This run uses the IHP SG13G2 PDK with a modified .lib file. The gates' delay, capacitance and power values were changed, so the results differ from those of the original IHP SG13G2. The other PDK files (.lef, .gds, wire RC) are unchanged.

File: src/rtl/pad_button_conditioner_if.sv
// Button conditioner bus: raw button levels and enable in, conditioned pulses
// and held levels out. The DUT side uses the slave modport.
interface pad_button_conditioner_if #(
    parameter int NUM_BTN = 2
);
    logic               ena;
    logic [NUM_BTN-1:0] btn_in;
    logic [NUM_BTN-1:0] pulse_out;
    logic [NUM_BTN-1:0] held_out;

    modport master (
        output ena,
        output btn_in,
        input  pulse_out,
        input  held_out
    );

    modport slave (
        input  ena,
        input  btn_in,
        output pulse_out,
        output held_out
    );
endinterface

File: src/rtl/pad_button_conditioner.sv
// Push-button front end: two-flop synchroniser, debounce FSM and optional
// auto-repeat per channel, producing one registered pulse per accepted press.
module pad_button_conditioner #(
    parameter int                 NUM_BTN         = 2,
    parameter int                 CNT_W           = 16,
    parameter int                 DEBOUNCE_CYCLES = 1000,
    parameter int                 REPEAT_DELAY    = 50000,
    parameter int                 REPEAT_PERIOD   = 20000,
    parameter logic [NUM_BTN-1:0] REPEAT_MASK     = NUM_BTN'(1)
) (
    input logic                     clk,
    input logic                     rst_n,
    pad_button_conditioner_if.slave bus
);
    localparam logic [2:0] ST_IDLE     = 3'd0;
    localparam logic [2:0] ST_PRESS_DB = 3'd1;
    localparam logic [2:0] ST_HELD     = 3'd2;
    localparam logic [2:0] ST_REPEAT   = 3'd3;
    localparam logic [2:0] ST_REL_DB   = 3'd4;

    // Terminal counts are stored as count-1 so the full 2^CNT_W range fits.
    localparam logic [CNT_W-1:0] DB_LAST  = CNT_W'(DEBOUNCE_CYCLES - 1);
    localparam logic [CNT_W-1:0] RD_LAST  = CNT_W'(REPEAT_DELAY - 1);
    localparam logic [CNT_W-1:0] RP_LAST  = CNT_W'(REPEAT_PERIOD - 1);
    localparam logic [CNT_W-1:0] CNT_MAX  = '1;

    logic [NUM_BTN-1:0] sync1_q;
    logic [NUM_BTN-1:0] sync2_q;

    // Synchroniser keeps running while ena is low.
    always_ff @(posedge clk or negedge rst_n) begin
        if (!rst_n) begin
            sync1_q <= '0;
            sync2_q <= '0;
        end else begin
            sync1_q <= bus.btn_in;
            sync2_q <= sync1_q;
        end
    end

    for (genvar g = 0; g < NUM_BTN; g++) begin : g_ch
        logic [2:0]       state_q, state_d;
        logic [CNT_W-1:0] cnt_q, cnt_d;
        logic             pulse_q, pulse_d;
        logic             held_q, held_d;
        logic             s;

        assign s = sync2_q[g];

        always_comb begin
            state_d = state_q;
            cnt_d   = cnt_q;
            pulse_d = 1'b0;
            if (!bus.ena) begin
                state_d = ST_IDLE;
                cnt_d   = '0;
            end else begin
                case (state_q)
                    ST_IDLE: begin
                        if (s) begin
                            state_d = ST_PRESS_DB;
                            cnt_d   = '0;
                        end
                    end
                    ST_PRESS_DB: begin
                        if (!s) begin
                            state_d = ST_IDLE;
                            cnt_d   = '0;
                        end else if (cnt_q == DB_LAST) begin
                            state_d = ST_HELD;
                            cnt_d   = '0;
                            pulse_d = 1'b1;
                        end else begin
                            cnt_d = cnt_q + 1'b1;
                        end
                    end
                    ST_HELD: begin
                        if (!s) begin
                            state_d = ST_REL_DB;
                            cnt_d   = '0;
                        end else if (REPEAT_MASK[g] && (cnt_q == RD_LAST)) begin
                            state_d = ST_REPEAT;
                            cnt_d   = '0;
                            pulse_d = 1'b1;
                        end else if (cnt_q != CNT_MAX) begin
                            cnt_d = cnt_q + 1'b1;
                        end
                    end
                    ST_REPEAT: begin
                        if (!s) begin
                            state_d = ST_REL_DB;
                            cnt_d   = '0;
                        end else if (cnt_q == RP_LAST) begin
                            cnt_d   = '0;
                            pulse_d = 1'b1;
                        end else begin
                            cnt_d = cnt_q + 1'b1;
                        end
                    end
                    ST_REL_DB: begin
                        // A bounce during release returns to HELD without a new press.
                        if (s) begin
                            state_d = ST_HELD;
                            cnt_d   = '0;
                        end else if (cnt_q == DB_LAST) begin
                            state_d = ST_IDLE;
                            cnt_d   = '0;
                        end else begin
                            cnt_d = cnt_q + 1'b1;
                        end
                    end
                    default: begin
                        state_d = ST_IDLE;
                        cnt_d   = '0;
                    end
                endcase
            end
            held_d = (state_d == ST_HELD) || (state_d == ST_REPEAT) ||
                     (state_d == ST_REL_DB);
        end

        always_ff @(posedge clk or negedge rst_n) begin
            if (!rst_n) begin
                state_q <= ST_IDLE;
                cnt_q   <= '0;
                pulse_q <= 1'b0;
                held_q  <= 1'b0;
            end else begin
                state_q <= state_d;
                cnt_q   <= cnt_d;
                pulse_q <= pulse_d;
                held_q  <= held_d;
            end
        end

        assign bus.pulse_out[g] = pulse_q;
        assign bus.held_out[g]  = held_q;
    end
endmodule

File: src/flat_wrapper.sv
// flat-port wrapper written by rule: the top's interface ports become plain ports
module pad_button_conditioner_flat 
#(
    parameter int                 NUM_BTN         = 2,
    parameter int                 CNT_W           = 16,
    parameter int                 DEBOUNCE_CYCLES = 1000,
    parameter int                 REPEAT_DELAY    = 50000,
    parameter int                 REPEAT_PERIOD   = 20000,
    parameter logic [NUM_BTN-1:0] REPEAT_MASK     = NUM_BTN'(1)
)
  (clk, rst_n, bus_ena, bus_btn_in, bus_pulse_out, bus_held_out);
  pad_button_conditioner_if #(.NUM_BTN(NUM_BTN)) bus_i ();
  input logic clk;
  input logic rst_n;
  input wire logic [$bits(bus_i.ena)-1:0] bus_ena;
  input wire logic [$bits(bus_i.btn_in)-1:0] bus_btn_in;
  output wire logic [$bits(bus_i.pulse_out)-1:0] bus_pulse_out;
  output wire logic [$bits(bus_i.held_out)-1:0] bus_held_out;
  assign bus_i.ena = bus_ena;
  assign bus_i.btn_in = bus_btn_in;
  assign bus_pulse_out = bus_i.pulse_out;
  assign bus_held_out = bus_i.held_out;
  pad_button_conditioner #(.NUM_BTN(NUM_BTN), .CNT_W(CNT_W), .DEBOUNCE_CYCLES(DEBOUNCE_CYCLES), .REPEAT_DELAY(REPEAT_DELAY), .REPEAT_PERIOD(REPEAT_PERIOD), .REPEAT_MASK(REPEAT_MASK)) u_core (.clk(clk), .rst_n(rst_n), .bus(bus_i));
endmodule
File: config.mk
export PLATFORM = ihp-sg13g2
export DESIGN_NAME = pad_button_conditioner_flat
export DESIGN_NICKNAME = d
export VERILOG_FILES = /design/src/rtl/pad_button_conditioner_if.sv /design/src/rtl/pad_button_conditioner.sv /design/src/flat_wrapper.sv
export SDC_FILE = /design/constraint.sdc
export NUM_CORES = 1
export LEC_CHECK = 0
export ABC_CLOCK_PERIOD_IN_PS = 3100
export BUFFER_PORTS_ARGS = -buffer_cell sg13g2_buf_4
export CAP_MARGIN = 20
export CORE_MARGIN = 20
export CORE_UTILIZATION = 57
export DETAILED_ROUTE_END_ITERATION = 16
export LIB_FILES = /design/modified/sg13g2_stdcell_typ_1p20V_25C.lib
export PLACE_DENSITY = 0.76
export RECOVER_POWER = 25
export SETUP_SLACK_MARGIN = 0.5
export SYNTH_ARGS = -nofsm -noshare
export SYNTH_HDL_FRONTEND = slang
export SYNTH_SLANG_ARGS = --single-unit
File: constraint.sdc
create_clock -name clk -period 3.1 [get_ports clk]
set_input_delay 0.62 -clock clk [delete_from_list [all_inputs] [get_ports clk]]
set_output_delay 0.62 -clock clk [all_outputs]
set_load 0.005 [all_outputs]
File: ihp-sg13g2_excerpts/config.mk
# Some lines of ihp-sg13g2/config.mk
# A value set with ?= is a default, which the design's own settings replace.
export DONT_USE_CELLS += \
sg13g2_lgcp_1 \
sg13g2_sighold \
sg13g2_slgcp_1 \
sg13g2_dfrbp_2
export MIN_ROUTING_LAYER    ?= Metal2
export MAX_ROUTING_LAYER    ?= Metal5
File: ihp-sg13g2_excerpts/tech.lef
# Some lines of ihp-sg13g2/lef/sg13g2_tech.lef
LAYER Metal2
  TYPE ROUTING ;
  DIRECTION VERTICAL ;
  PITCH 0.48 ;
  WIDTH 0.20 ;
END Metal2
LAYER Metal3
  TYPE ROUTING ;
  DIRECTION HORIZONTAL ;
  PITCH 0.42 ;
  WIDTH 0.20 ;
END Metal3
LAYER Metal4
  TYPE ROUTING ;
  DIRECTION VERTICAL ;
  PITCH 0.48 ;
  WIDTH 0.20 ;
END Metal4
LAYER Metal5
  TYPE ROUTING ;
  DIRECTION HORIZONTAL ;
  PITCH 0.42 ;
  WIDTH 0.20 ;
END Metal5
# Some lines of ihp-sg13g2/lef/sg13g2_stdcell.lef
SITE CoreSite
  CLASS CORE ;
  SIZE 0.48 BY 3.78 ;
END CoreSite
File: ihp-sg13g2_excerpts/setRC.tcl
# Some lines of ihp-sg13g2/setRC.tcl
# kohm/um and pF/um, for estimates until the routed wires are extracted.
set_layer_rc -layer Metal2 -resistance 2.53519E-03 -capacitance 1.69121E-04
set_layer_rc -layer Metal3 -resistance 1.54329E-03 -capacitance 1.82832E-04
set_layer_rc -layer Metal4 -resistance 6.31424E-04 -capacitance 1.66454E-04
set_layer_rc -layer Metal5 -resistance 6.84051E-04 -capacitance 8.57431E-05
set_wire_rc -signal -resistance 2.07259E-03 -capacitance 1.73072E-04
set_wire_rc -clock -resistance 2.48603E-03 -capacitance 1.44812E-04
File: ihp-sg13g2_excerpts/modified/cells.lib
/* modified .lib: these are not the original PDK's values */
/* Excerpt of the modified library that the flow read. It holds, for a selection of cell families,
   the type with the most total area after synthesis of run 1. Some cells of the worst setup path
   after layout of run 1 are included. Delay tables are given for some arcs of that path, cut to the
   rows and columns near its slews and loads. Where several tables fit an arc's edges, the slowest
   sets its delay; tables that set no delay on this path are left out. The other tables are samples,
   cut to their first index points. Other cells, attributes and tables are omitted. */
/* /design/modified/sg13g2_stdcell_typ_1p20V_25C.lib (modified) */
library (sg13g2_stdcell_typ_1p20V_25C) {
  delay_model : table_lookup;
  capacitive_load_unit (1,pf);
  leakage_power_unit : "1pW";
  time_unit : "1ns";
  voltage_unit : "1V";
  nom_voltage : 1.2;
  power_lut_template (POWER_7x7ds1) {
    variable_1 : input_transition_time;
    variable_2 : total_output_net_capacitance;
  }
  lu_table_template (TIMING_DELAY_7x7ds1) {
    variable_1 : input_net_transition;
    variable_2 : total_output_net_capacitance;
  }
  power_lut_template (passive_POWER_7x1ds1) {
    variable_1 : input_transition_time;
  }
  cell (sg13g2_a21o_1) {
    area : 12.7008;
    cell_leakage_power : 389.408;
    pin (X) {
      direction : "output";
      function : "((A1*A2)+B1)";
      timing () {
        related_pin : "A2";
        timing_sense : positive_unate;
        timing_type : combinational;
        when : "!B1";
        cell_rise (TIMING_DELAY_7x7ds1) {
          index_1 ("0.0966, 0.174");
          index_2 ("0.001, 0.0234");
          values ( \
            "0.165075, 0.264491", \
            "0.199039, 0.299988" \
          );
        }
      }
    }
    pin (A1) {
      direction : "input";
      capacitance : 0.00217406;
    }
    pin (A2) {
      direction : "input";
      capacitance : 0.00224587;
    }
    pin (B1) {
      direction : "input";
      capacitance : 0.0021053;
    }
  }
  cell (sg13g2_and2_1) {
    area : 9.072;
    cell_leakage_power : 225.68;
    pin (X) {
      direction : "output";
      function : "(A*B)";
      timing () {
        related_pin : "B";
        timing_sense : positive_unate;
        timing_type : combinational;
        cell_fall (TIMING_DELAY_7x7ds1) {
          index_1 ("0.0186, 0.0966, 0.174");
          index_2 ("0.0234, 0.039, 0.0648");
          values ( \
            "0.146277, 0.189742, 0.261275", \
            "0.192221, 0.235865, 0.307332", \
            "0.223028, 0.266821, 0.338412" \
          );
        }
      }
    }
    pin (A) {
      direction : "input";
      capacitance : 0.00249171;
    }
    pin (B) {
      direction : "input";
      capacitance : 0.0024854;
    }
  }
  cell (sg13g2_buf_1) {
    area : 7.2576;
    cell_leakage_power : 174.301;
    pin (X) {
      direction : "output";
      function : "A";
      timing () {
        related_pin : "A";
        timing_sense : positive_unate;
        timing_type : combinational;
        cell_fall (TIMING_DELAY_7x7ds1) {
          index_1 ("0.174, 0.3294");
          index_2 ("0.001, 0.0234, 0.039");
          values ( \
            "0.122288, 0.189618, 0.230286", \
            "0.153961, 0.225723, 0.26628" \
          );
        }
      }
    }
    pin (A) {
      direction : "input";
      capacitance : 0.00187861;
    }
  }
  cell (sg13g2_dfrbpq_1) {
    area : 48.9888;
    cell_leakage_power : 878.088;
    pin (Q) {
      direction : "output";
      function : "IQ";
      timing () {
        related_pin : "CLK";
        timing_sense : non_unate;
        timing_type : rising_edge;
        cell_rise (TIMING_DELAY_7x7ds1) {
          index_1 ("0.0186, 0.0966");
          index_2 ("0.0234, 0.039, 0.0648");
          values ( \
            "0.279161, 0.333739, 0.424295", \
            "0.327225, 0.381949, 0.472054" \
          );
        }
      }
    }
    pin (CLK) {
      direction : "input";
      capacitance : 0.00238192;
      internal_power () {
        rise_power (passive_POWER_7x1ds1) {
          index_1 ("0.0186, 0.0966");
          values ( \
            "0.0199947, 0.0192955" \
          );
        }
      }
    }
    pin (D) {
      direction : "input";
      capacitance : 0.00122087;
    }
    pin (RESET_B) {
      direction : "input";
      capacitance : 0.00437453;
    }
    ff (IQ,IQN) {
      clear : "RESET_B'";
      clocked_on : "CLK";
      next_state : "D";
    }
  }
  cell (sg13g2_inv_1) {
    area : 5.4432;
    cell_leakage_power : 148.688;
    pin (Y) {
      direction : "output";
      function : "!(A)";
      timing () {
        related_pin : "A";
        timing_sense : negative_unate;
        timing_type : combinational;
        cell_rise (TIMING_DELAY_7x7ds1) {
          index_1 ("0.0186, 0.0966");
          index_2 ("0.001, 0.0234");
          values ( \
            "0.0306414, 0.126496", \
            "0.0593518, 0.189795" \
          );
        }
      }
    }
    pin (A) {
      direction : "input";
      capacitance : 0.0026954;
    }
  }
  cell (sg13g2_mux2_1) {
    area : 18.144;
    cell_leakage_power : 302.997;
    pin (X) {
      direction : "output";
      function : "(!S*A0)+(S*A1)";
      timing () {
        related_pin : "A0";
        timing_sense : positive_unate;
        timing_type : combinational;
        cell_rise (TIMING_DELAY_7x7ds1) {
          index_1 ("0.0186, 0.0966");
          index_2 ("0.001, 0.0234");
          values ( \
            "0.111978, 0.212073", \
            "0.162314, 0.262881" \
          );
        }
      }
    }
    pin (A0) {
      direction : "input";
      capacitance : 0.00278055;
    }
    pin (A1) {
      direction : "input";
      capacitance : 0.00288461;
    }
    pin (S) {
      direction : "input";
      capacitance : 0.00505031;
    }
  }
  cell (sg13g2_nand2_1) {
    area : 7.2576;
    cell_leakage_power : 199.864;
    pin (Y) {
      direction : "output";
      function : "!(A*B)";
      internal_power () {
        related_pin : "B";
        rise_power (POWER_7x7ds1) {
          index_1 ("0.0186, 0.0966");
          index_2 ("0.001, 0.0234");
          values ( \
            "0.00266623, 0.00286789", \
            "0.00245771, 0.00268182" \
          );
        }
      }
    }
    pin (A) {
      direction : "input";
      capacitance : 0.00282821;
    }
    pin (B) {
      direction : "input";
      capacitance : 0.00291856;
    }
  }
  cell (sg13g2_nand4_1) {
    area : 10.8864;
    pin (Y) {
      direction : "output";
      function : "!(A*B*C*D)";
      timing () {
        related_pin : "C";
        timing_sense : negative_unate;
        timing_type : combinational;
        cell_fall (TIMING_DELAY_7x7ds1) {
          index_1 ("0.0186, 0.0966, 0.174, 0.3294");
          index_2 ("0.001, 0.0234, 0.039, 0.0648");
          values ( \
            "0.10453, 0.33939, 0.5011, 0.768105", \
            "0.138389, 0.378975, 0.541234, 0.809003", \
            "0.162047, 0.413384, 0.57656, 0.844425", \
            "0.196993, 0.475188, 0.643574, 0.913825" \
          );
        }
      }
    }
    pin (A) {
      direction : "input";
      capacitance : 0.00281361;
    }
    pin (B) {
      direction : "input";
      capacitance : 0.00295013;
    }
    pin (C) {
      direction : "input";
      capacitance : 0.00296849;
    }
    pin (D) {
      direction : "input";
      capacitance : 0.00293935;
    }
  }
  cell (sg13g2_nor3_1) {
    area : 9.072;
    cell_leakage_power : 192.07;
    pin (Y) {
      direction : "output";
      function : "!(A+B+C)";
    }
    pin (A) {
      direction : "input";
      capacitance : 0.00264966;
    }
    pin (B) {
      direction : "input";
      capacitance : 0.00265959;
    }
    pin (C) {
      direction : "input";
      capacitance : 0.00255091;
    }
  }
  cell (sg13g2_nor4_2) {
    area : 21.7728;
    pin (Y) {
      direction : "output";
      function : "!(A+B+C+D)";
      timing () {
        related_pin : "D";
        timing_sense : negative_unate;
        timing_type : combinational;
        cell_rise (TIMING_DELAY_7x7ds1) {
          index_1 ("0.3294, 0.6408");
          index_2 ("0.001, 0.0468");
          values ( \
            "0.117762, 0.409855", \
            "0.151152, 0.503494" \
          );
        }
      }
    }
    pin (A) {
      direction : "input";
      capacitance : 0.00506781;
    }
    pin (B) {
      direction : "input";
      capacitance : 0.0050311;
    }
    pin (C) {
      direction : "input";
      capacitance : 0.00499141;
    }
    pin (D) {
      direction : "input";
      capacitance : 0.00486989;
    }
  }
  cell (sg13g2_o21ai_1) {
    area : 9.072;
    cell_leakage_power : 229.218;
    pin (Y) {
      direction : "output";
      function : "!((A1+A2)*B1)";
      timing () {
        related_pin : "B1";
        timing_sense : negative_unate;
        timing_type : combinational;
        when : "(!A1 * A2)";
        cell_rise (TIMING_DELAY_7x7ds1) {
          index_1 ("0.0186, 0.0966, 0.174");
          index_2 ("0.001, 0.0234, 0.039");
          values ( \
            "0.0398412, 0.157872, 0.23735", \
            "0.0759878, 0.223829, 0.305035", \
            "0.0950187, 0.278844, 0.366702" \
          );
        }
      }
      internal_power () {
        related_pin : "B1";
        rise_power (POWER_7x7ds1) {
          index_1 ("0.0186, 0.0966, 0.174");
          index_2 ("0.001, 0.0234, 0.039");
          values ( \
            "0.00198506, 0.00258703, 0.00257809", \
            "0.00180529, 0.00231037, 0.00235605", \
            "0.00197909, 0.00214082, 0.00230064" \
          );
        }
      }
    }
    pin (A1) {
      direction : "input";
      capacitance : 0.00377614;
    }
    pin (A2) {
      direction : "input";
      capacitance : 0.00374147;
    }
    pin (B1) {
      direction : "input";
      capacitance : 0.00359479;
    }
  }
  cell (sg13g2_or2_1) {
    area : 9.072;
    cell_leakage_power : 224.045;
    pin (X) {
      direction : "output";
      function : "(A+B)";
      timing () {
        related_pin : "A";
        timing_sense : positive_unate;
        timing_type : combinational;
        cell_rise (TIMING_DELAY_7x7ds1) {
          index_1 ("0.0186, 0.0966, 0.174");
          index_2 ("0.001, 0.0234");
          values ( \
            "0.0569304, 0.123564", \
            "0.0944657, 0.161628", \
            "0.118672, 0.186713" \
          );
        }
      }
    }
    pin (A) {
      direction : "input";
      capacitance : 0.00291312;
    }
    pin (B) {
      direction : "input";
      capacitance : 0.0027106;
    }
  }
  cell (sg13g2_xor2_1) {
    area : 14.5152;
    cell_leakage_power : 219.932;
    pin (X) {
      direction : "output";
      function : "(A^B)";
      timing () {
        related_pin : "A";
        timing_sense : non_unate;
        timing_type : combinational;
        cell_rise (TIMING_DELAY_7x7ds1) {
          index_1 ("0.0186, 0.0966, 0.174");
          index_2 ("0.001, 0.0234");
          values ( \
            "0.0816294, 0.265027", \
            "0.121402, 0.311036", \
            "0.145741, 0.349766" \
          );
        }
      }
    }
    pin (A) {
      direction : "input";
      capacitance : 0.00649216;
    }
    pin (B) {
      direction : "input";
      capacitance : 0.00580324;
    }
  }
}
(results with the modified .lib)
Word-level counts from Yosys, hierarchy flattened
Cells that the tools add are included.
{"block": "word_totals", "register_bits": 46, "elab_cells": 99}
{"block": "op_classes", "addsub": 2, "eq_ne": 25, "reduce_logical": 9, "muxes": 53}
{"cell": "$mux W16", "count": 19}
{"cell": "$pmux W16 S5", "count": 2}
{"cell": "$mux W3", "count": 16}
{"cell": "$add A16 B1 Y16 const B", "count": 2}
{"cell": "$eq A16 B10 Y1 const B", "count": 2}
{"cell": "$eq A16 B15 Y1 const B", "count": 2}
{"cell": "$ne A16 B16 Y1 const B", "count": 2}
{"cell": "$eq A3 B2 Y1 const B", "count": 8}
{"cell": "$eq A16 B16 Y1 const B", "count": 1}
{"cell": "$pmux W3 S5", "count": 1}
{"cell": "$eq A3 B3 Y1 const B", "count": 4}
{"cell": "$mux W1", "count": 12}
{"cell": "$pmux W3 S4", "count": 1}
{"cell": "$eq A3 B1 Y1 const B", "count": 2}
{"cell": "$logic_not A3 Y1", "count": 2}
{"cell": "$ne A3 B2 Y1 const B", "count": 2}
{"cell": "$ne A5 B5 Y1 const B", "count": 1}
{"cell": "$logic_or A1 B1 Y1", "count": 4}
{"cell": "$ne A4 B4 Y1 const B", "count": 1}
{"cell": "$reduce_and A2 Y1", "count": 2}
{"cell": "$pmux W1 S3", "count": 1}
{"cell": "$pmux W1 S2", "count": 1}
{"cell": "$reduce_or A2 Y1", "count": 1}

Logic depth before layout (Yosys ltp)
Gate-level depths: netlist of run 1.
{"block": "depth", "depth_word": 8, "depth_mapped": 9, "mapped_depth_nobuf": 6}

Least setup slack after synthesis of run 1
No wires, ideal clock.
{"block": "synth_path", "kind": "input port to flip-flop", "start": "input bus_ena", "end": "register u_core.g_ch[1].cnt_q[11]", "setup_time_ps": 154, "path_buffers": 2, "path_slack_ps": 1179, "required_time_ps": 2946, "stages": 8, "t_arrival_ps": 1767, "path_cell_list": "buf_1 > nand2_1 > nor4_1 > a21o_1 > buf_1 > or4_1 > a21oi_1 > a21o_1"}
{"block": "synth_between", "elab_chain_cells": 2}
{"item": "start, declared", "line_no": "flat_wrapper.sv:15", "text": "input wire logic [$bits(bus_i.ena)-1:0] bus_ena;"}
{"item": "$ne A4 B4 Y1 (no source line) / $ne A3 B2 Y1 (equally long branches)"}
{"item": "$reduce_and A2 Y1 (no source line)"}
{"item": "end signal, assigned", "line_no": "pad_button_conditioner.sv:130", "text": "cnt_q <= cnt_d;"}
{"item": "end, declared", "line_no": "pad_button_conditioner.sv:43", "text": "logic [CNT_W-1:0] cnt_q, cnt_d;"}
Several ways; a longest one is shown, not always the timed one.
A chain may end at the register's enable or synchronous reset.

Worst setup path after layout of run 1
{"block": "layout_path", "start": "register u_core.g_ch[0].cnt_q[0]", "end": "register u_core.g_ch[0].cnt_q[8]"}
{"block": "layout_between", "elab_chain_cells": 6}
{"item": "start, declared", "line_no": "pad_button_conditioner.sv:43"}
{"item": "start signal, assigned", "line_no": "pad_button_conditioner.sv:130"}
{"item": "$add A16 B1 Y16"}
{"item": "$mux W16", "line_no": "pad_button_conditioner.sv:85", "text": "end else if (cnt_q != CNT_MAX) begin"}
{"item": "$mux W16", "line_no": "pad_button_conditioner.sv:81", "text": "end else if (REPEAT_MASK[g] && (cnt_q == RD_LAST)) begin"}
{"item": "$mux W16", "line_no": "pad_button_conditioner.sv:78", "text": "if (!s) begin"}
{"item": "$pmux W16 S5", "line_no": "pad_button_conditioner.sv:58", "text": "case (state_q)"}
{"item": "$mux W16", "line_no": "pad_button_conditioner.sv:54", "text": "if (!bus.ena) begin"}
Several ways; a longest one is shown, not always the timed one. The select of a mux whose other input is x is not followed.

The excerpt's cells in the synthesized netlist of run 1
{"lib_cell": "dfrbpq_1", "count": 46, "area_um2": 2253.5}
{"lib_cell": "o21ai_1", "count": 34, "area_um2": 308.4}
{"lib_cell": "nand2_1", "count": 33, "area_um2": 239.5}
{"lib_cell": "a21o_1", "count": 18, "area_um2": 228.6}
{"lib_cell": "nor3_1", "count": 22, "area_um2": 199.6}
{"lib_cell": "nand4_1", "count": 15, "area_um2": 163.3}
{"lib_cell": "and2_1", "count": 14, "area_um2": 127.0}
{"lib_cell": "buf_1", "count": 16, "area_um2": 116.1}
{"lib_cell": "inv_1", "count": 17, "area_um2": 92.5}
{"lib_cell": "or2_1", "count": 8, "area_um2": 72.6}
{"lib_cell": "nor4_2", "count": 2, "area_um2": 43.5}
{"lib_cell": "xor2_1", "count": 3, "area_um2": 43.5}
{"lib_cell": "mux2_1", "count": 2, "area_um2": 36.3}
{"lib_cell": "other types (19)", "count": 140, "area_um2": 1409.6}
{"lib_cell": "total", "count": 370, "area_um2": 5334.1}

Cell delays on the worst setup path of the routed design of run 1
With extracted wires. A load is pins plus wire; the timer also models wire resistance, so a delay can differ from the table's value at that load.
{"block": "layout_launch", "kind": "flip-flop to flip-flop", "launch_clock_arrival_ns": 0.2572}
{"lib_cell": "dfrbpq_1", "pins": "CLK to Q", "edges": "rise to rise", "wire_delay_in_ns": 0.0000, "input_slew_ns": 0.0506, "fanout": 8, "load_cap_pF": 0.0277, "arc_delay_ns": 0.3140}
{"lib_cell": "nand4_1", "pins": "C to Y", "edges": "rise to fall", "wire_delay_in_ns": 0.0002, "input_slew_ns": 0.1489, "fanout": 6, "load_cap_pF": 0.0298, "arc_delay_ns": 0.4694}
{"lib_cell": "nor4_2", "pins": "D to Y", "edges": "fall to rise", "wire_delay_in_ns": 0.0004, "input_slew_ns": 0.4636, "fanout": 8, "load_cap_pF": 0.0326, "arc_delay_ns": 0.3514}
{"lib_cell": "nand3_1", "pins": "A to Y", "edges": "rise to fall", "wire_delay_in_ns": 0.0002, "input_slew_ns": 0.3377, "fanout": 2, "load_cap_pF": 0.0094, "arc_delay_ns": 0.2450}
{"lib_cell": "buf_1", "pins": "A to X", "edges": "fall to fall", "wire_delay_in_ns": 0.0000, "input_slew_ns": 0.1988, "fanout": 7, "load_cap_pF": 0.0271, "arc_delay_ns": 0.2050}
{"lib_cell": "and2_1", "pins": "B to X", "edges": "fall to fall", "wire_delay_in_ns": 0.0001, "input_slew_ns": 0.1062, "fanout": 6, "load_cap_pF": 0.0298, "arc_delay_ns": 0.2137}
{"lib_cell": "o21ai_1", "pins": "B1 to Y", "edges": "fall to rise", "wire_delay_in_ns": 0.0002, "input_slew_ns": 0.1225, "fanout": 1, "load_cap_pF": 0.0038, "arc_delay_ns": 0.1020}
{"lib_cell": "a21o_1", "pins": "A2 to X", "edges": "rise to rise", "wire_delay_in_ns": 0.0000, "input_slew_ns": 0.1563, "fanout": 1, "load_cap_pF": 0.0020, "arc_delay_ns": 0.1957}
{"block": "layout_path_end", "t_arrival_ns": 2.3546, "required_time_ns": 3.2156, "path_slack_ns": 0.8610}

(results with the modified .lib)
==> impl_metrics.yaml, run 1 <==
clock_tree:
  clock_latency_ns: 0.26
  htreeDepth: 3
  post_cts_resized: 0
  cts_root_buf: "buf_4"
  post_cts.repair.setup_buffers: 0
  cts_tree: "done"
  cts_buffer_depth: 2
  cts-buffers-inserted: 9
  clkSinkCount: 46
  clk_pin_slew_ns: 0.05
  hold_buffers: 0
logic_synthesis:
  yosys.area_share.simple: 0.344
  ys.warnings.count: 1
  synth_xor_area_frac: 0.0109
  synth.area.mux_share: 0.00680
  syn_avg_cell_area_um2: 14.4
  synth_comb_area_leader: "simple AND/OR/NAND/NOR gates"
  synth_top_flop_cell: "dfrbpq_1"
  synth_seq_area_share: 0.422
  syn_inst: 370
  synthesis.area_um2: 5330
  ys_ff_latch: 46
  synth_compound_area_frac: 0.162
  yosys.cell_types.count: 32
  synth_nets: 375
global_route:
  globalRoutemetal4Util: 0.000767
  grt_max_degree: 9
  use_metal3: 0.122
  grt_pass1_vias: 2646
  grt_overflow: 0
  grt_use_metal2: 0.173
  grt_usage: 0.0725
  busiest_layer: "Metal2"
  grt_pass1_wl_mm: 15.4
  antenna_found_initial: 0
critical_path:
  path_cells: "nand4_1 -> nor4_2 -> nand3_1 -> buf_1 -> and2_1 -> o21ai_1 -> a21o_1"
  start_kind: "register"
  cp_max_fo: 8
  reg2reg_from: "u_core.g_ch[0].cnt_q[0]"
  worstSetupEndpointType: "register"
  critPathKind: "reg2reg"
  worstReg2RegEnd: "u_core.g_ch[0].cnt_q[8]"
  crit_slowest_cell: "nand4_1"
  worst-r2r-setup-slack_ns: 0.86
  max_stage_delay_ns: 0.47
  critPathRequiredTime_ns: 3.22
  crit_arrival_ns: 2.35
  reg2reg_depth: 7
finish:
  area_delta_synth_final_pct: 3.81
  drive_gt1_frac: 0.0514
  stdcell_area_um2: 5540
  fill_cells: 465
  final_util: 0.633
  multi_input_area_um2: 2800
  ff_latch_area_um2: 2250
  antenna_cells: 0
  nNetsFinal: 394
sta:
  period_needed_ns: 2.24
  report.final.hold_viol_count: 0
  fin_crit_sh: 0.722
  slew_viol_final: 0
  finalSetupViolCount: 0
  setup_tns_ns: 0
  drv_fanout: 0
  hold_ws_ns: 0.251
  relSlewSlack: 0.794
  fmax_ghz: 0.447
  rsz0062_at_grt: "no"
  worst_slack_ns: 0.861
  worst_slew_pin_slew_ns: 0.516
  skew_ns: 0.0104
die:
  fp-row-count: 24
  die_x_um: 137
  core_area_um2: 8750
  start_util: 0.609
  die_area_um2: 18700
  ioPinCount: 9
  die_h_um: 137
  well_tap_count: 0
status:
  outcome: "completed"
placement:
  dp_hpwl_mm: 7.21
  io_buffers: 8
  placed_area_um2: 5400
  pre_cts_ws_ns: 0.907
  gp_congestion: 0.465
power_and_ir_drop:
  power_density_nw_per_um2: 331
  internal-power_w: 0.00168
  ir_drop_mv: 2.28
  switching_share: 0.0828
  p_sw_w: 0.000152
  pwr-share-clk: 0.180
  power.leakage_nw: 384
  pwr-share-seq: 0.794
  combPwrFrac: 0.026
min_path:
  hold_depth: 0
  hold_class: "reg2reg"
  whs_endpoint: "u_core.sync2_q[0]"
  hp-start: "u_core.sync1_q[0]"
drt:
  num_vias: 2771
  drtPass1Iterations: 4
  totalWireLength_mm: 9.50
  vias_per_cell: 7.12
  drc: 0
  drt_iter0_drc: 154
  wl_per_cell_um: 24.4
  drt.antenna.violating_nets: 0
flow_run:
  cap_viol_max_count: 0
==> worst max-delay path by stage <==
stage,startpoint,endpoint,slack (ns)
final,u_core.g_ch[0].cnt_q[0],u_core.g_ch[0].cnt_q[8],0.86
after global routing,u_core.g_ch[0].cnt_q[0],u_core.g_ch[0].cnt_q[1],0.65
after CTS,u_core.g_ch[0].cnt_q[0],u_core.g_ch[0].cnt_q[2],0.89
after detailed placement,bus_ena,u_core.g_ch[1].cnt_q[6],0.91
after global placement,bus_ena,u_core.g_ch[0].cnt_q[1],0.94
after floorplan,bus_ena,u_core.g_ch[1].cnt_q[11],1.18
==> metrics by stage <==
| stage | power [W] | instances |
|---|---|---|
| 6_report | 0.00183 | 389 |
| 4_1_cts | 0.00184 | 389 |
| 3_5_place_dp | 0.00152 | 378 |
| 5_1_grt | 0.00186 | 389 |
| 2_1_floorplan | 0.00151 | 370 |
| 3_3_place_gp | 0.00152 | 378 |
==> area by class of cell <==
cell class,instances,share of cell area
clock buffer,9,0.0236
clock inverter,2,0.00197
inverter,17,0.0167
multi-input combinational,287,0.505
sequential,46,0.407
timing repair buffer,28,0.0459
==> state kept, by name (all words and copies together) (netlist names) <==
name                 cells
u_core.g_ch.cnt_q       32
u_core.g_ch.state_q      6
u_core.g_ch.held_q       2
u_core.g_ch.pulse_q      2
u_core.sync1_q           2
u_core.sync2_q           2
==> Yosys cell counts (all sizes together) (6+ instances only) <==
master	instances	area (um^2)
nand3	24	218
nand2b	18	163
inv	17	92.5
nand2	34	250
a21oi	23	220
nor3	22	200
o21ai	34	308
nor4	14	174
nor2	24	174
nand3b	6	76.2
a21o	18	229
a22oi	6	65.1
or2	8	72.6
and2	14	127
buf	20	192
dfrbpq	46	2250
nand4	15	163
nor2b	6	54.4
==> power by group through the flow <==
stage                      logic, W  registers, W  clock network (W)
after floorplan           0.0000332       0.00147                  0
after detailed placement  0.0000493       0.00148                  0
after global placement    0.0000486       0.00148                  0
after CTS                 0.0000496       0.00145           0.000336
after global routing      0.0000530       0.00145           0.000359
final                     0.0000484       0.00145           0.000330
==> kinds of logic after synthesis <==
kind of cell,after synthesis
buffers and inverters,37
XOR/XNOR,4
AO/OA/AOI/OAI,84
multiplexers,2
flip-flops,46
AND/OR/NAND/NOR,197
==> critical path: cells and delay by family (launching register included) <==
kind	cells	cell delay, ns
flip-flops	1	0.31
AO/OA/AOI/OAI	2	0.30
buffers and inverters	1	0.21
AND/OR/NAND/NOR	4	1.28
==> per-layer routing <==
metal | share of wire | routed length [um] | vias to the layer above
Metal1 | - | - | 1390
Metal4 | 0.045 | 426 | 2
Metal5 | 0.0027 | 26 | -
Metal2 | 0.49 | 4610 | 1273
Metal3 | 0.47 | 4430 | 106
==> layout by cell type (no fill, tap or decap), types with 3 or more instances in the layout <==
| cell | n |
|---|---|
| dfrbpq_1 | 46 |
| o21ai_1 | 34 |
| nand2_1 | 33 |
| nor2_1 | 24 |
| nand3_1 | 24 |
| nor3_1 | 22 |
| a21oi_1 | 21 |
| buf_1 | 21 |
| inv_1 | 19 |
| nand2b_1 | 18 |
| a21o_1 | 18 |
| nand4_1 | 15 |
| and2_1 | 14 |
| buf_4 | 14 |
| nor4_1 | 12 |
| or2_1 | 8 |
| nor2b_1 | 6 |
| nand3b_1 | 6 |
| a22oi_1 | 6 |
| and3_1 | 5 |
| a221oi_1 | 3 |
| xor2_1 | 3 |
(Power assumes the default switching activity.)
==> inputs of run 2 (changes only) <==
--- a/config.mk
+++ b/config.mk
@@ -5,7 +5,7 @@
 export SDC_FILE = /design/constraint.sdc
 export NUM_CORES = 1
 export LEC_CHECK = 0
-export ABC_CLOCK_PERIOD_IN_PS = 3100
+export ABC_CLOCK_PERIOD_IN_PS = 2200
 export BUFFER_PORTS_ARGS = -buffer_cell sg13g2_buf_4
 export CAP_MARGIN = 20
 export CORE_MARGIN = 20
==> constraint.sdc (replaced) <==
create_clock -name clk -period 2.2 [get_ports clk]
set_input_delay 0.44 -clock clk [delete_from_list [all_inputs] [get_ports clk]]
set_output_delay 0.44 -clock clk [all_outputs]
set_load 0.005 [all_outputs]
(results with the modified .lib)
==> impl_metrics.yaml, run 2 (same netlist as run 1, synthesis figures left out) <==
status:
  outcome: "completed"
min_path:
  hold_depth: 0
  hp-start: "u_core.sync1_q[1]"
  hold_class: "reg2reg"
  whs_endpoint: "u_core.sync2_q[1]"
finish:
  fill_cells: 414
  mostFrequentLayoutCells: "68 x buf_1, 34 x o21ai_1, 27 x nand2_1"
  area_delta_synth_final_pct: 18.1
  drive_gt1_frac: 0.193
  nNetsFinal: 460
  multi_input_area_um2: 2940
  final_util: 0.720
  ff_latch_area_um2: 2290
  largest_reg_flops: 32
  registers.top_by_ff_count: "u_core.g_ch.cnt_q"
  antenna_cells: 0
  largestRegisters: "u_core.g_ch.cnt_q x32, u_core.g_ch.state_q x6"
  layout_commonest_cell: "buf_1"
die:
  die_x_um: 137
  start_util: 0.609
  ioPinCount: 9
  die_h_um: 137
  die_area_um2: 18700
  fp-row-count: 24
  well_tap_count: 0
  core_area_um2: 8750
sta:
  skew_ns: 0.00878
  slew_viol_final: 0
  fmax_ghz: 0.589
  rsz0062_at_grt: "yes"
  finalSetupViolCount: 0
  period_needed_ns: 1.70
  report.final.hold_viol_count: 0
  fin_crit_sh: 0.771
  worst_slew_pin_slew_ns: 0.248
  setup_tns_ns: 0
  relSlewSlack: 0.901
  drv_fanout: 0
critical_path:
  worstSetupEndpointType: "register"
  critPathKind: "reg2reg"
  worstReg2RegEnd: "u_core.g_ch[0].cnt_q[4]"
  crit_arrival_ns: 1.77
  reg2reg_depth: 6
  worst-r2r-setup-slack_ns: 0.50
  critPathRequiredTime_ns: 2.27
  start_kind: "register"
  reg2reg_from: "u_core.sync2_q[0]"
  cp_max_fo: 6
placement:
  dp_hpwl_mm: 7.11
  io_buffers: 8
  gp_congestion: 0.461
drt:
  drtPass1Iterations: 4
  wl_per_cell_um: 23.6
  drc: 0
  drt.antenna.violating_nets: 0
  totalWireLength_mm: 10.7
  vias_per_cell: 6.74
  num_vias: 3066
  drt_iter0_drc: 321
clock_tree:
  clk_pin_slew_ns: 0.05
  cts_root_buf: "buf_4"
  clock_latency_ns: 0.27
  htreeDepth: 3
  cts_buffer_depth: 2
  cts-buffers-inserted: 9
  hold_buffers: 0
  clkSinkCount: 46
  cts_tree: "done"
power_and_ir_drop:
  ir_drop_mv: 3.16
  power.leakage_nw: 320
  power_w: 0.00260
  power_density_nw_per_um2: 413
global_route:
  grt_max_degree: 9
  grt_pass1_wl_mm: 15.9
  grt_overflow: 0
  antenna_found_initial: 0
  grt_usage: 0.0748
  grt_pass1_vias: 2801
flow_run:
  cap_viol_max_count: 0
run 2: where the power goes:
group | switching (W) | internal, W
Clock | 0.000165 | 0.000294
Combinational | 0.0000441 | 0.0000470
Sequential | 0.00000394 | 0.00205
Total | 0.000213 | 0.00239
run 2: repair_timing:
item,CTS,global route
setup endpoints to repair,31,35
setup buffers,16,45
hold endpoints to repair,0,0
gates resized for setup,9,54
gates cloned,0,0
pin swaps,12,39
run 2: metrics by stage:
step | std cells | hold WS [ns] | cell area (um^2) | setup WS (ns)
5_1_grt | 455 | 0.263 | 6300 | 0.381
4_1_cts | 410 | 0.257 | 5770 | 0.495
3_3_place_gp | 383 | 0.237 | 5450 | 0.304
6_report | 455 | 0.256 | 6300 | 0.503
2_1_floorplan | 370 | 0.232 | 5340 | 0.449
3_5_place_dp | 383 | 0.235 | 5450 | 0.249
run 2: layer usage:
| metal | part of all wire | global-route usage | wire, um | vias to the layer above |
|---|---|---|---|---|
| Metal1 | - | - | - | 1521 |
| Metal5 | 0.0024 | 0 | 26 | - |
| Metal3 | 0.45 | 0.126 | 4800 | 127 |
| Metal2 | 0.48 | 0.178 | 5160 | 1415 |
| Metal4 | 0.069 | 0.00153 | 739 | 3 |
run 2: area by class of cell:
cell class              count  area share
clock buffers               9      0.0207
clock inverters             2     0.00173
inverters                  17      0.0153
multi-input cells         287       0.467
flip-flops and latches     46       0.364
repair buffers             94       0.131
run 2: worst max path at each step:
stage                               endpoint  slack [ns]               startpoint  depth (start not counted)
finish               u_core.g_ch[0].cnt_q[4]        0.50        u_core.sync2_q[0]                          6
global route        u_core.g_ch[0].cnt_q[15]        0.38        u_core.sync2_q[0]                          6
CTS                  u_core.g_ch[0].cnt_q[6]        0.49  u_core.g_ch[0].cnt_q[2]                          8
detailed placement   u_core.g_ch[0].cnt_q[6]        0.25  u_core.g_ch[0].cnt_q[0]                          6
global placement     u_core.g_ch[0].cnt_q[8]        0.30  u_core.g_ch[0].cnt_q[0]                          6
floorplan            u_core.g_ch[0].cnt_q[8]        0.45  u_core.g_ch[0].cnt_q[0]                          9
run 2: worst max-delay path, stage by stage, from the launching register on:
cell	delay, ns
dfrbpq_1	0.29
nand3b_1	0.20
nand2b_2	0.25
a21o_1	0.24
a21oi_2	0.19
a21oi_1	0.16
o21ai_1	0.18
==> inputs of run 3 (changes only) <==
--- a/config.mk
+++ b/config.mk
@@ -5,7 +5,8 @@
 export SDC_FILE = /design/constraint.sdc
 export NUM_CORES = 1
 export LEC_CHECK = 0
-export ABC_CLOCK_PERIOD_IN_PS = 2200
+export ABC_AREA = 1
+export ABC_CLOCK_PERIOD_IN_PS = 1800
 export BUFFER_PORTS_ARGS = -buffer_cell sg13g2_buf_4
 export CAP_MARGIN = 20
 export CORE_MARGIN = 20
==> constraint.sdc (replaced) <==
create_clock -name clk -period 1.8 [get_ports clk]
set_input_delay 0.36 -clock clk [delete_from_list [all_inputs] [get_ports clk]]
set_output_delay 0.36 -clock clk [all_outputs]
set_load 0.005 [all_outputs]
(results with the modified .lib)
==> impl_metrics.yaml, run 3 <==
min_path:
  whs_endpoint: "u_core.sync2_q[1]"
  hold_depth: 0
  hold_class: "reg2reg"
  hp-start: "u_core.sync1_q[1]"
clock_tree:
  htreeDepth: 3
  cts-buffers-inserted: 9
  clk_pin_slew_ns: 0.06
  hold_buffers: 0
  cts_tree: "done"
  clkSinkCount: 46
  cts_root_buf: "buf_4"
  clock_latency_ns: 0.27
  cts_buffer_depth: 2
critical_path:
  crit_arrival_ns: 1.75
  cp_max_fo: 3
  start_kind: "register"
  critPathKind: "reg2reg"
  max_stage_delay_ns: 0.28
  reg2reg_from: "u_core.g_ch[1].cnt_q[4]"
  worstSetupEndpointType: "register"
  worstReg2RegEnd: "u_core.g_ch[1].cnt_q[15]"
  critPathRequiredTime_ns: 1.93
  worst-path-buf-inv: 4
  path_cells: "inv_4 -> nor4_2 -> buf_2 -> nand2_1 -> nor4_2 -> nand2_2 -> nor3_1 -> nor2_1 -> inv_1 -> nand2_1 -> nor2b_1 -> inv_1"
  reg2reg_depth: 12
  worst-r2r-setup-slack_ns: 0.19
  crit_slowest_cell: "dfrbpq_2"
  cp_top_family: "simple AND/OR/NAND/NOR gates"
drt:
  drt_iter0_drc: 231
  drtPass1Iterations: 4
  drt.antenna.violating_nets: 0
  totalWireLength_mm: 11.5
  wl_per_cell_um: 22.4
  num_vias: 3188
  drc: 0
  vias_per_cell: 6.20
logic_synthesis:
  synthTopCellsByArea: "dfrbpq_1 43%, nor2_1 16%, nor3_1 11%"
  ys_top_cells_by_count: "120 x nor2_1, 76 x inv_1, 62 x nor3_1"
  ys_ff_latch: 46
  yosys.area_share.simple: 0.418
  synthesis.area_um2: 5300
  synth_comb_area_leader: "simple AND/OR/NAND/NOR gates"
  ys.warnings.count: 1
  synth_compound_area_frac: 0.0373
  syn_avg_cell_area_um2: 12.6
  synth_nets: 424
  synth_top_area_frac: 0.425
  yosys.cell_types.count: 25
  synth.area.mux_share: 0
  synth.most_common_cell: "nor2_1"
  synth_top_area_cell: "dfrbpq_1"
  synth_xor_area_frac: 0.0192
  synth_top_flop_cell: "dfrbpq_1"
  syn_inst: 419
  synth_seq_area_share: 0.425
finish:
  largest_reg_flops: 32
  registers.top_by_ff_count: "u_core.g_ch.cnt_q"
  drive_gt1_frac: 0.325
  final_util: 0.786
  largestRegisters: "u_core.g_ch.cnt_q x32, u_core.g_ch.state_q x6"
  antenna_cells: 0
  mostFrequentLayoutCells: "88 x nor2_1, 64 x buf_1, 57 x inv_1"
  nNetsFinal: 514
  area_delta_synth_final_pct: 29.3
  stdcell_count: 514
  fill_cells: 362
  layout_commonest_cell: "nor2_1"
global_route:
  grt_overflow: 0
  grt_usage: 0.0778
  grt_pass1_vias: 2814
  grt_max_degree: 9
  antenna_found_initial: 0
  grt_pass1_wl_mm: 16.3
placement:
  dp_hpwl_mm: 7.08
  placedCellCount: 450
  gp_congestion: 0.461
  io_buffers: 8
die:
  die_x_um: 136
  die_h_um: 136
  start_util: 0.608
  core_area_um2: 8710
  die_area_um2: 18600
  ioPinCount: 9
  well_tap_count: 0
  fp-row-count: 24
power_and_ir_drop:
  power.leakage_nw: 287
  power_density_nw_per_um2: 500
  ir_drop_mv: 4.38
sta:
  period_needed_ns: 1.61
  slew_viol_final: 0
  relSlewSlack: 0.895
  fmax_ghz: 0.620
  fin_crit_sh: 0.896
  worst_slew_pin_slew_ns: 0.263
  finalSetupViolCount: 0
  drv_fanout: 0
  setup_tns_ns: 0
  rsz0062_at_grt: "yes"
  hold_ws_ns: 0.252
  skew_ns: 0.0112
  report.final.hold_viol_count: 0
flow_run:
  cap_viol_max_count: 0
status:
  outcome: "completed"
==> run 3: cell types whose count changed after synthesis, moves of 8 or more <==
cell | previous run | this run
nor2_1 | 24 | 120
buf_1 | 16 | 6
a21o_1 | 18 | 1
nor3_1 | 22 | 62
nand2_1 | 33 | 19
a21oi_1 | 21 | 13
nand4_1 | 15 | 4
nand3_1 | 24 | 11
nand2b_1 | 18 | 0
nor2b_1 | 6 | 18
inv_1 | 17 | 76
and2_1 | 14 | 0
o21ai_1 | 34 | 1
==> run 3: final cells by class <==
type	instances	area, um^2	share of cell area
flip-flops and latches	46	2280	0.334
inverters	76	481	0.0702
clock inverters	2	10.9	0.00159
multi-input cells	287	2910	0.425
clock buffers	14	167	0.0244
repair buffers	89	992	0.145
==> run 3: where the power goes <==
group          switching (W)  internal (W)
combinational      0.0000838      0.000117
sequential         0.0000192       0.00255
clock               0.000237      0.000420
total               0.000340       0.00309
==> run 3: kinds of logic after synthesis <==
| kind of cell | Yosys count |
|---|---|
| AOI/OAI and AO/OA | 19 |
| xor gates and xnor gates | 7 |
| buffers and inverters | 86 |
| DFF | 46 |
| and+or+nand+nor | 261 |
==> run 3: what timing repair did <==
action                                 in CTS  in global routing
pin swaps                                  17                 32
setup buffers                              27                 21
gates resized for setup                    52                 94
endpoints found under the hold margin       0                  0
setup endpoints to repair                  39                 40
==> run 3: worst max-delay path by stage <==
stage | cells past startpoint | end | from
final | 12 | u_core.g_ch[1].cnt_q[15] | u_core.g_ch[1].cnt_q[4]
after floorplan | 13 | u_core.g_ch[0].cnt_q[4] | u_core.g_ch[0].cnt_q[0]
after global routing | 10 | u_core.g_ch[1].cnt_q[5] | u_core.g_ch[1].state_q[1]
after global placement | 11 | u_core.g_ch[1].cnt_q[0] | bus_ena
after CTS | 10 | u_core.g_ch[1].cnt_q[10] | u_core.g_ch[1].cnt_q[0]
after detailed placement | 11 | u_core.g_ch[1].cnt_q[0] | bus_ena
==> run 3: routing by layer <==
layer / wire length [um] / vias to the layer above / part of all wire / GRT usage
Metal3: 4270 / 146 / 0.37 / 0.106
Metal2: 6220 / 1488 / 0.54 / 0.218
Metal1: - / 1552 / - / -
Metal5: 23 / - / 0.0020 / 0
Metal4: 990 / 2 / 0.086 / 0.00232
==> run 3: through the flow <==
step	power, W	cell area, um^2	setup slack [ns]
3_3_place_gp	0.00272	5580	0.231
5_1_grt	0.00348	6850	0.0470
2_1_floorplan	0.00268	5340	0.229
4_1_cts	0.00337	6250	0.240
3_5_place_dp	0.00273	5580	0.158
6_report	0.00343	6850	0.188
==> run 3: worst reg2reg max path: cells and delay by family (launching register included) <==
family                 cells  stage delay, ns
buffers and inverters      4            0.28
AND/OR/NAND/NOR            8            0.92
flip-flops                 1            0.28
